===== config.mk =====
export PLATFORM = ihp-sg13g2
export DESIGN_NAME = trisc_datapath
export DESIGN_NICKNAME = d
export VERILOG_FILES = /design/src/rtl/trisc_datapath.sv
export SDC_FILE = /design/constraint.sdc
export NUM_CORES = 1
export LEC_CHECK = 0
export BUFFER_PORTS_ARGS = -buffer_cell sg13g2_buf_2
export CAP_MARGIN = 20
export CORE_UTILIZATION = 50
export DETAILED_ROUTE_END_ITERATION = 12
export HOLD_SLACK_MARGIN = 0.02
export MAX_ROUTING_LAYER = Metal4
export PLACE_DENSITY = 0.69
export SKIP_CTS_REPAIR_TIMING = 1
export SYNTH_ARGS = -nofsm -noshare
export SYNTH_HDL_FRONTEND = slang
export SYNTH_SLANG_ARGS = --single-unit

===== constraint.sdc =====
create_clock -name SysClock -period 4.5 [get_ports SysClock]
set_clock_uncertainty 0.05 [all_clocks]
set_input_delay 1.125 -clock SysClock [delete_from_list [all_inputs] [get_ports SysClock]]
set_output_delay 1.125 -clock SysClock [all_outputs]
set_load 0.1 [all_outputs]

===== src/rtl/trisc_datapath.sv =====
// TRISC register-transfer datapath: PC, MAR, MDR, IR, AC and a unified program/data memory.
// The control unit sequences every transfer through the control word C.
module trisc_datapath #(
    parameter int AW = 4,
    parameter int DW = 8
) (
    input  logic          SysClock,
    input  logic          Reset,
    input  logic [14:0]   C,
    output logic [3:0]    IRout,
    output logic          Zero,
    output logic          Neg,
    output logic [AW-1:0] PCout,
    output logic [DW-1:0] ACout,
    input  logic          ProgWE,
    input  logic [AW-1:0] ProgAddr,
    input  logic [DW-1:0] ProgData
);

    localparam logic [AW-1:0] PC_ONE = {{(AW-1){1'b0}}, 1'b1};
    localparam logic [DW-1:0] AC_ONE = {{(DW-1){1'b0}}, 1'b1};

    logic [AW-1:0] pc_reg, pc_next;
    logic [AW-1:0] mar_reg, mar_next;
    logic [DW-1:0] mdr_reg, mdr_next;
    logic [DW-1:0] ir_reg, ir_next;
    logic [DW-1:0] ac_reg, ac_next;
    logic [DW-1:0] mem [2**AW];
    logic          unused_c6;

    assign unused_c6 = C[6];

    // Program load wins over the datapath store; reset blocks only the store.
    always_ff @(posedge SysClock) begin
        if (ProgWE) begin
            mem[ProgAddr] <= ProgData;
        end else if (C[8] && !Reset) begin
            mem[mar_reg] <= mdr_reg;
        end
    end

    always_comb begin
        pc_next = pc_reg;
        if (C[14]) begin
            pc_next = ir_reg[AW-1:0];
        end else if (C[1]) begin
            pc_next = pc_reg + PC_ONE;
        end

        mar_next = mar_reg;
        if (C[4]) begin
            mar_next = ir_reg[AW-1:0];
        end else if (C[0]) begin
            mar_next = pc_reg;
        end

        mdr_next = mdr_reg;
        if (C[2]) begin
            mdr_next = mem[mar_reg];
        end else if (C[7]) begin
            mdr_next = ac_reg;
        end

        ir_next = C[3] ? mdr_reg : ir_reg;

        // Fixed priority keeps illegal multi-hot words deterministic.
        ac_next = ac_reg;
        if (C[13]) begin
            ac_next = '0;
        end else if (C[5]) begin
            ac_next = mdr_reg;
        end else if (C[9]) begin
            ac_next = ac_reg + mdr_reg;
        end else if (C[10]) begin
            ac_next = ac_reg - mdr_reg;
        end else if (C[11]) begin
            ac_next = ac_reg ^ mdr_reg;
        end else if (C[12]) begin
            ac_next = ac_reg + AC_ONE;
        end
    end

    always_ff @(posedge SysClock) begin
        if (Reset) begin
            pc_reg  <= '0;
            mar_reg <= '0;
            mdr_reg <= '0;
            ir_reg  <= '0;
            ac_reg  <= '0;
        end else begin
            pc_reg  <= pc_next;
            mar_reg <= mar_next;
            mdr_reg <= mdr_next;
            ir_reg  <= ir_next;
            ac_reg  <= ac_next;
        end
    end

    assign IRout = ir_reg[DW-1:DW-4];
    assign Zero  = (ac_reg == '0);
    assign Neg   = ac_reg[DW-1];
    assign PCout = pc_reg;
    assign ACout = ac_reg;

endmodule

======== Word level (Yosys, flattened, before mapping) ========
Memories as Yosys holds them, arrays and structs flattened. A register that Yosys moved wholly into a read port is not among the register bits.
Index checks and enable logic that the tools add are counted.
storage, ports and cells
  register bits after elaboration ......... 32
  memories ................................ 1
  bits in writable memories ............... 128
  input bits .............................. 30
operators by class
  reduce and logical (&&, ||, !) cells .... 9
  multiplexer cells ....................... 21
  $add $sub $neg .......................... 4
  bitwise gates (word level) .............. 1
memories
  name  words  width  read ports  clocked after Yosys merged registers in  write ports  line  RTL
  mem   16     8      1           1                                        1            28    logic [DW-1:0] mem [2**AW];
operators by type and width
  kind                                         count
  2-to-1 mux 8 bit                             8
  2-to-1 mux 4 bit                             7
  adder 8 x 1 -> 8 bit, second input constant  1
  adder 8 bit                                  1
  logical NOT 8 bit                            1
  OR reduction 8 bit                           1
  subtractor 8 bit                             1
  bitwise XOR 8 bit                            1
  2-to-1 mux 1 bit                             6
  nonzero test 2 bit                           3
  nonzero test 5 bit                           1
  adder 4 x 1 -> 4 bit, second input constant  1
  OR reduction 2 bit                           1
  logical AND 1 bit                            1
  logical NOT 1 bit                            1

======== Longest topological paths before layout ========
Gate-level depths: netlist of run 1.
  depth after elaboration ................. 7
  gate-level depth with buffers ........... 9
  depth with buffers taken out ............ 8

======== Worst setup path before layout of run 1 ========
OpenSTA, ideal clock, no wires.
  path type ............................... reg-to-output
  start point ............................. register ac_reg[1], in the netlist ACout[1]
  end point ............................... output Zero
  data required time ...................... 3.325 ns
  stages on the path, launching flop included .. 4
  buffers on the path ..................... 1
  data arrival time ....................... 1.136 ns
  path slack .............................. 2.189 ns
  cell sequence ........................... dfrbpq_1 -> buf_2 -> nor4_1 -> and2_1
on the way
  cells in the longest elaborated chain, start to end .. 1
ends and longest elaborated chain
  element                 line  RTL
  start, declared         27    logic [DW-1:0] ac_reg, ac_next;
  start signal, assigned  95    ac_reg <= ac_next;
  logical NOT 8 bit       100   assign Zero = (ac_reg == '0);
  end, declared           11    output logic Zero,
Every way passes these cells.

======== Worst setup path after layout of run 1 ========
  start point ............................. input C[8]
  end point ............................... memory mem[12][4]
on the way
  cells in the longest elaborated chain, start to end .. 6
ends and longest elaborated chain
  element                                                    line  RTL
  start, declared                                            9     input logic [14:0] C,
  logical AND 1 bit (*)                                      37    end else if (C[8] && !Reset) begin
  2-to-1 mux 1 bit (*)                                       37
  2-to-1 mux 1 bit (*)                                       35    if (ProgWE) begin
  2-to-1 mux 1 bit (implied by the code) (*)                 38    mem[mar_reg] <= mdr_reg;
  OR reduction 8 bit (no source line)                        -
  2-to-1 mux 8 bit (no source line) (tied with other cells)  -
  end, declared                                              28
Mark *: on every way between the ends. The rest lies on a longest branch, timed or not.

==> results.cfg, run 1 <==
[status]
status = complete, but fails checks
failed_checks = max-fanout violations

[finish]
final_area_sq_um = 18810
regMostFlops = mem
largest_reg_flops = 128
drive_above_1_share_pct = 9.794
diodes = 0
nFillCells = 1605
area_delta_synth_final_pct = 17.04
nets = 1049
final_cells = 1021

[global_route]
grt_antenna_before_repair = 0
grt_usage_pct = 11.27
grt_pass1_vias = 6385
grt_pass1_wl_um = 42890
grt_remaining_overflow = 0
grt_max_degree = 17

[logic_synthesis]
synth_area_leaders = dfrbpq_1 (50%), mux2_1 (16%), mux4_1 (9.0%)
ys_warn_count = 1
yosysMostFrequentCell = dfrbpq_1
synthesis.area_per_instance_sq_um = 20.40
yosysSeqAreaShare_pct = 49.98
ys.flop_type = dfrbpq_1
yosysUniqueCellTypes = 35
ys_ff_latch = 164
syn-cell-area_sq_um = 16070
synth_top_area_share_pct = 49.98
synth_top_cell_by_area = dfrbpq_1
syn_inst = 788
synth_common_cells = dfrbpq_1 (164), mux2_1 (142), nand2_1 (66)

[timing]
finalCritPeriodShare_pct = 57.47
drv_fanout = 1
rsz0062_at_grt = false
tightest_slew_ps = 479.8
min_period_ps = 2586
max_slew_margin_pct = 80.86
slew_viol_final = 0
setup_viol = 0
hold_viol = 0
fin_tns_setup_ps = 0
fin_hold_ws_ps = 249.8
fmax_mhz = 386.7

[power]
power_density_nw_per_um2 = 242.1
finalPower_mw = 4.554
ir_drop_uv = 2402
p_leak_nw = 925.6

[setup_path]
path_class = input port to flip-flop
critPathMaxFanout = 8
required_ps = 4700
arrival_ps = 2790
critPathCaptureType = flip-flop
start_kind = input port

[place]
place_congestion = 0.5333
port_buffers = 46
numPlacedInstances = 968
place_hpwl_um = 20750
post_dp_cell_area_sq_um = 17290

[floorplanning]
die_x_um = 214.3
coreArea_sq_um = 31720
dieArea_sq_um = 45920
die_h_um = 214.3
start_util_pct = 50.67
boundaryPins = 48
num_rows = 47
tapCellCount = 0

[cts]
cts_buffers = 49
cts_max_level = 5
cts_tree = done
clock-root-buffer = buf_8
clock-sinks = 164
clock_latency_ps = 380
clk_pin_slew_ps = 20
clockBufferDepth = 3

[route]
first_pass_iters = 4
detail-route-antenna-nets = 0
drt_iter0_drc = 355
drcViolationCount = 0
wl_per_cell_um = 27.00
num_vias = 6100
wirelength_um = 27570
viasPerCell = 5.975

[hold_path]
hp-class = flip-flop to flip-flop

[flow_run]
max-cap-violations = 0
-- path summary, 6_finish.rpt --
check | start | endpoint | slack (ps) | cells past startpoint
worst max-delay path | C[8] | mem[12][4] | 1910 | 7
worst min-delay path | ir_reg[7] | ir_reg[7] | 250 | 2
worst max register to register | flip-flop | mdr_reg[3] | 2510 | 10
worst min register to register | ir_reg[7] | ir_reg[7] | 250 | 2
-- cells in the final DEF (no fill, tap or decap), types with 31 or more instances in the layout --
cell type	Yosys	routed
buf_8	1	33
mux2_1	142	142
nand2_1	66	66
nand2b_1	31	31
buf_1	61	60
o21ai_1	34	34
a21oi_1	56	56
dfrbpq_1	164	164
nor2_1	56	56
mux4_1	38	38
buf_2	18	46
tiehi	1	164
-- layer usage --
layer | part of all wire, % | track usage (%) | routed length (um)
Metal2 | 53 | 19.78 | 14540
Metal3 | 45 | 13.42 | 12450
Metal4 | 2.1 | 0.03855 | 581
Metal5 | 0 | - | 0
-- per-stage QoR --
stage / setup slack (ps) / util [%]
after floorplan: 2189 / -
after global placement: 1632 / 54.50
after detailed placement: 1604 / 54.50
after CTS: 1936 / 59.31
after global routing: 1816 / 59.31
final: 1914 / 59.31
-- cells by family (layout without fill, tap and decap cells) --
family | count (synthesis) | after routing | share of synthesized area [%]
muxes | 180 | 180 | 25.04
AOI/OAI and AO/OA | 111 | 111 | 6.783
and+or+nand+nor | 216 | 216 | 11.30
other | 1 | 164 | 0.04515
xor gates and xnor gates | 14 | 14 | 1.264
buffers and inverters | 102 | 172 | 5.588
DFF | 164 | 164 | 49.98
-- layout make-up --
type / instances / area (sq um) / area share (%)
clock buffers: 49 / 1504 / 7.995
tie cells: 164 / 1190 / 6.327
clock inverters: 4 / 21.77 / 0.1157
flip-flops and latches: 164 / 8034 / 42.70
inverters: 13 / 76.20 / 0.4051
repair buffers: 106 / 852.8 / 4.533
multi-input cells: 521 / 7134 / 37.92
-- report_power, final --
group | switching, mW | internal [mW]
logic | 0.225 | 0.290
clock network | 0.483 | 1.06
registers | 0.113 | 2.39
total | 0.821 | 3.73
-- critical path: stages --
cell and delay (ps):
buf_2 50, inv_1 30, nor3_1 310, nand2b_1 160, o21ai_1 340, nand2_1 530
mux2_1 230
Power figures use the tool's default switching activity.
==> run 2, diff against run 1 <==
Settings changed: ABC_AREA set to 1.
Clock period 4.5 ns to 2.45 ns, I/O delays scaled along.
==> results.cfg, run 2 <==
[logic_synthesis]
ys.flop_type = dfrbpq_1
synth_area_leaders = dfrbpq_1 (51%), o21ai_1 (11%), nand2_1 (8.9%)
yosysMostFrequentCell = o21ai_1
synth_top_cell_by_area = dfrbpq_1
ys_warn_count = 1
synth_common_cells = o21ai_1 (196), nand2_1 (194), dfrbpq_1 (164)
yosysSeqAreaShare_pct = 50.72
syn_inst = 1032
ys_ff_latch = 164
synthesis.area_per_instance_sq_um = 15.35
synth_top_area_share_pct = 50.72
yosysUniqueCellTypes = 28
syn-cell-area_sq_um = 15840

[hold_path]
whs_path_depth = 2
min_from = mem[8][4]
whs_endpoint = mem[8][4]
hp-class = flip-flop to flip-flop

[power]
p_switching_mw = 1.730
p_sw_share_pct = 20.44
ir_drop_uv = 8803
power_density_nw_per_um2 = 448.5
finalPower_mw = 8.463
seqPwrFrac_pct = 54.8
clkPwrFrac_pct = 33.5
internal_power_mw = 6.732
pwr-share-comb_pct = 11.7
p_leak_nw = 859.4

[status]
failed_checks = max-fanout violations
status = complete, but fails checks

[global_route]
grt_max_degree = 17
grt_usage_pct = 13.08
grt_pass1_vias = 7590
grt_antenna_before_repair = 0
grt_remaining_overflow = 0
grt_pass1_wl_um = 49380

[route]
wl_per_cell_um = 24.12
detail-route-antenna-nets = 0
wirelength_um = 31690
drt_iter0_drc = 380
drcViolationCount = 0
viasPerCell = 5.739
num_vias = 7541
first_pass_iters = 4

[setup_path]
path_cells = inv_1, nand4_1, nor4_2, buf_2
reg2reg_depth = 9
startpoint = ACout[2]
critPathCaptureType = primary output
critPathMaxFanout = 8
arrival_ps = 1280
reg2reg_to = mdr_reg[3]
start_kind = flip-flop
slowest_delay_ps = 260
required_ps = 1790
r2r_slack_ps = 670
slowest_stage = dfrbpq_1
path_class = flip-flop to primary output

[finish]
largest_reg_flops = 128
drive_above_1_share_pct = 12.56
diodes = 0
final_cell_mix = o21ai_1 (196), nand2_1 (194), dfrbpq_1 (164), tiehi (164), a21oi_1 (111)
area_delta_synth_final_pct = 19.14
regMostFlops = mem
nFillCells = 1622
final_common_cell = o21ai_1
multiInputGateArea_sq_um = 6528
regArea_sq_um = 8034
nets = 1342

[timing]
drv_fanout = 1
setup_viol = 0
finalCritPeriodShare_pct = 79.10
slew_viol_final = 0
min_period_ps = 1938
max_slew_margin_pct = 84.14
layout_setup_ws_ps = 512.1
tightest_slew_ps = 397.6
fin_tns_setup_ps = 0
fmax_mhz = 516.0
rsz0062_at_grt = false
hold_viol = 0

[floorplanning]
boundaryPins = 48
dieArea_sq_um = 45360
coreArea_sq_um = 30880
start_util_pct = 51.29
num_rows = 46
die_h_um = 213.0
tapCellCount = 0
die_x_um = 213.0

[flow_run]
max-cap-violations = 0

[cts]
clk_pin_slew_ps = 30
clock-sinks = 164
cts_max_level = 5
clock-root-buffer = buf_8
clock_latency_ps = 370
clockBufferDepth = 3
cts_buffers = 49
cts_tree = done

[place]
place_congestion = 0.6116
place_hpwl_um = 24360
place_ws_ps = 236.1
port_buffers = 46
[run 2: cell count changes after synthesis, sizes merged, moves of 13 or more]
| cell | previous run | this run |
|---|---|---|
| nand2 | 66 | 233 |
| o21ai | 34 | 196 |
| mux2 | 142 | 0 |
| a21oi | 56 | 118 |
| inv | 13 | 71 |
| mux4 | 38 | 0 |
| nand3 | 13 | 34 |
| nand2b | 32 | 13 |
| a22oi | 6 | 19 |
| nor2 | 57 | 44 |
[run 2: logic make-up after synthesis]
family / share of synthesized area, %
AOI/OAI and AO/OA: 22.37
xor gates and xnor gates: 1.558
buffers and inverters: 8.087
DFF: 50.72
other: 0.04582
and+or+nand+nor: 17.22
[run 2: worst max-delay path, delay by kind of cell, from the launching register on]
kind	cells	cell delay (ps)
simple gates	2	290
flops	1	260
buf+inv	2	350
[run 2: per-stage QoR]
stage               hold slack, ps  utilization, %  area, sq um  instances
finish                       235.9           61.11        18870       1314
global route                 253.1           61.11        18870       1314
CTS                          237.2           61.11        18870       1314
detailed placement           228.8           56.17        17350       1261
global placement             224.8           56.17        17350       1261
floorplan                    215.7               -        17030       1195
[run 2: power groups by stage]
stage	Sequential, mW	Clock, mW	Combinational (mW)
global route	4.69	2.97	1.12
detailed placement	4.67	0	0.975
global placement	4.66	0	0.948
finish	4.64	2.83	0.990
CTS	4.64	2.85	0.983
floorplan	4.62	0	0.737
[run 2: cell type report]
class / instances / share of cell area, %
Timing Repair Buffer: 144 / 6.365
Clock inverter: 4 / 0.1154
Inverter: 71 / 2.077
Multi-Input combinational cell: 718 / 34.59
Sequential cell: 164 / 42.57
Tie cell: 164 / 6.307
Clock buffer: 49 / 7.970
[run 2: per-layer routing]
layer | GRT usage [%] | vias to the layer above | share of wire [%] | wire (um)
Metal2 | 22.43 | 3385 | 52 | 16430
Metal1 | - | 4009 | - | -
Metal5 | - | - | 0 | 0
Metal3 | 15.91 | 147 | 45 | 14320
Metal4 | 0.1071 | 0 | 3.0 | 947
[run 2: worst max path at each step]
stage | endpoint | slack [ps]
6_report | Zero | 510
5_1_grt | Zero | 400
4_1_cts | Zero | 480
3_5_place_dp | mem[12][1] | 240
3_3_place_gp | mem[12][1] | 280
2_1_floorplan | Zero | 360
==> run 3, diff against run 2 <==
Settings changed: ABC_AREA 1 to 0.
Clock period 2.45 ns to 1.85 ns, I/O delays scaled along.
==> results.cfg, run 3 (synthesized netlist as in run 1, its figures left out) <==
[flow_run]
max-cap-violations = 0

[route]
viasPerCell = 5.880
drt_iter0_drc = 360
detail-route-antenna-nets = 0
drcViolationCount = 0
num_vias = 6192
wl_per_cell_um = 26.44
wirelength_um = 27850
first_pass_iters = 5

[global_route]
grt_max_degree = 17
grt_usage_pct = 11.31
grt_pass1_wl_um = 43340
grt_antenna_before_repair = 0
grt_pass1_vias = 6536
grt_remaining_overflow = 0

[cts]
cts_buffers = 49
clock_latency_ps = 370
clock-root-buffer = buf_8
clockBufferDepth = 3
cts_max_level = 5
clock-sinks = 164
clk_pin_slew_ps = 30
cts_tree = done

[power]
ir_drop_uv = 16470
p_leak_nw = 911.8
finalPower_mw = 11.09
power_density_nw_per_um2 = 578.8

[floorplanning]
boundaryPins = 48
coreArea_sq_um = 31720
dieArea_sq_um = 45920
num_rows = 47
start_util_pct = 50.67
die_h_um = 214.3
tapCellCount = 0
die_x_um = 214.3

[setup_path]
reg2reg_depth = 8
path_class = flip-flop to primary output
critPathMaxFanout = 7
r2r_start = mdr_reg[1]
start_kind = flip-flop
arrival_ps = 1230
required_ps = 1340
startpoint = ACout[2]
crit_end = Zero
reg2reg_to = ACout[6]
critPathCaptureType = primary output
r2r_slack_ps = 210

[finish]
largest_reg_flops = 128
diodes = 0
final_cell_mix = dfrbpq_1 (164), tiehi (164), mux2_1 (142)
final_area_sq_um = 19160
final_util_pct = 60.40
nets = 1081
regMostFlops = mem
area_delta_synth_final_pct = 19.20
drive_above_1_share_pct = 12.54

[timing]
finalCritPeriodShare_pct = 94.30
fin_tns_setup_ps = 0
setup_viol = 0
fmax_mhz = 573.2
fin_hold_ws_ps = 248.5
slew_viol_final = 0
hold_viol = 0
max_slew_margin_pct = 88.30
tightest_slew_ps = 293.3
min_period_ps = 1745
rsz0062_at_grt = false
drv_fanout = 1

[place]
place_hpwl_um = 21200
port_buffers = 46
post_dp_cell_area_sq_um = 17610
place_congestion = 0.5333

[status]
status = complete, but fails checks
failed_checks = max-fanout violations

[hold_path]
hp-class = input port to flip-flop
-- run 3: changes by cell type in the layout (fill, tap and decap cells not counted), sizes merged, moves of 8 or more --
cell	delta
mux2	+142
inv	-58
and2	+8
nand2	-167
nand3	-21
mux4	+38
o21ai	-162
a21o	-11
a22oi	-13
nand2b	+19
nor2	+13
a21oi	-62
-- run 3: cell type report --
cell class	instances	area (sq um)
Fill cell	1595	12560
Sequential cell	164	8034
Multi-Input combinational cell	521	7145
Clock buffer	49	1504
Tie cell	164	1190
Timing Repair Buffer	138	1188
Inverter	13	76.20
Clock inverter	4	21.77
-- run 3: per-layer routing --
| layer | track usage (%) | vias up | routed length, um |
|---|---|---|---|
| Metal5 | - | - | 0 |
| Metal4 | 0.03855 | 0 | 672 |
| Metal3 | 13.10 | 106 | 12440 |
| Metal2 | 20.31 | 2789 | 14730 |
| Metal1 | - | 3297 | - |
-- run 3: worst max-delay path: stages (launching register included) --
cell and delay (ps):
dfrbpq_1 180, buf_2 120, buf_1 130, nor4_2 170
and2_1 150, buf_8 120
-- run 3: how the worst min path moves through the flow --
stage / startpoint / to / slack [ps] / cells past startpoint
6_report: C[3] / ir_reg[4] / 250 / 3
5_1_grt: C[3] / ir_reg[6] / 220 / 3
4_1_cts: C[3] / ir_reg[5] / 220 / 3
3_5_place_dp: ir_reg[5] / ir_reg[5] / 250 / 2
3_3_place_gp: ir_reg[5] / ir_reg[5] / 240 / 2
2_1_floorplan: ir_reg[7] / ir_reg[7] / 230 / 2
-- run 3: power by group --
part / switching [mW] / internal (mW)
logic: 0.541 / 0.723
registers: 0.277 / 5.80
clock network: 1.18 / 2.57
-- run 3: per-stage QoR --
step | setup slack, ps | cells
floorplan | 73.55 | 951
global placement | 26.44 | 1000
detailed placement | 72.72 | 1000
CTS | -104.4 | 1053
global route | 10.49 | 1053
finish | 105.4 | 1053
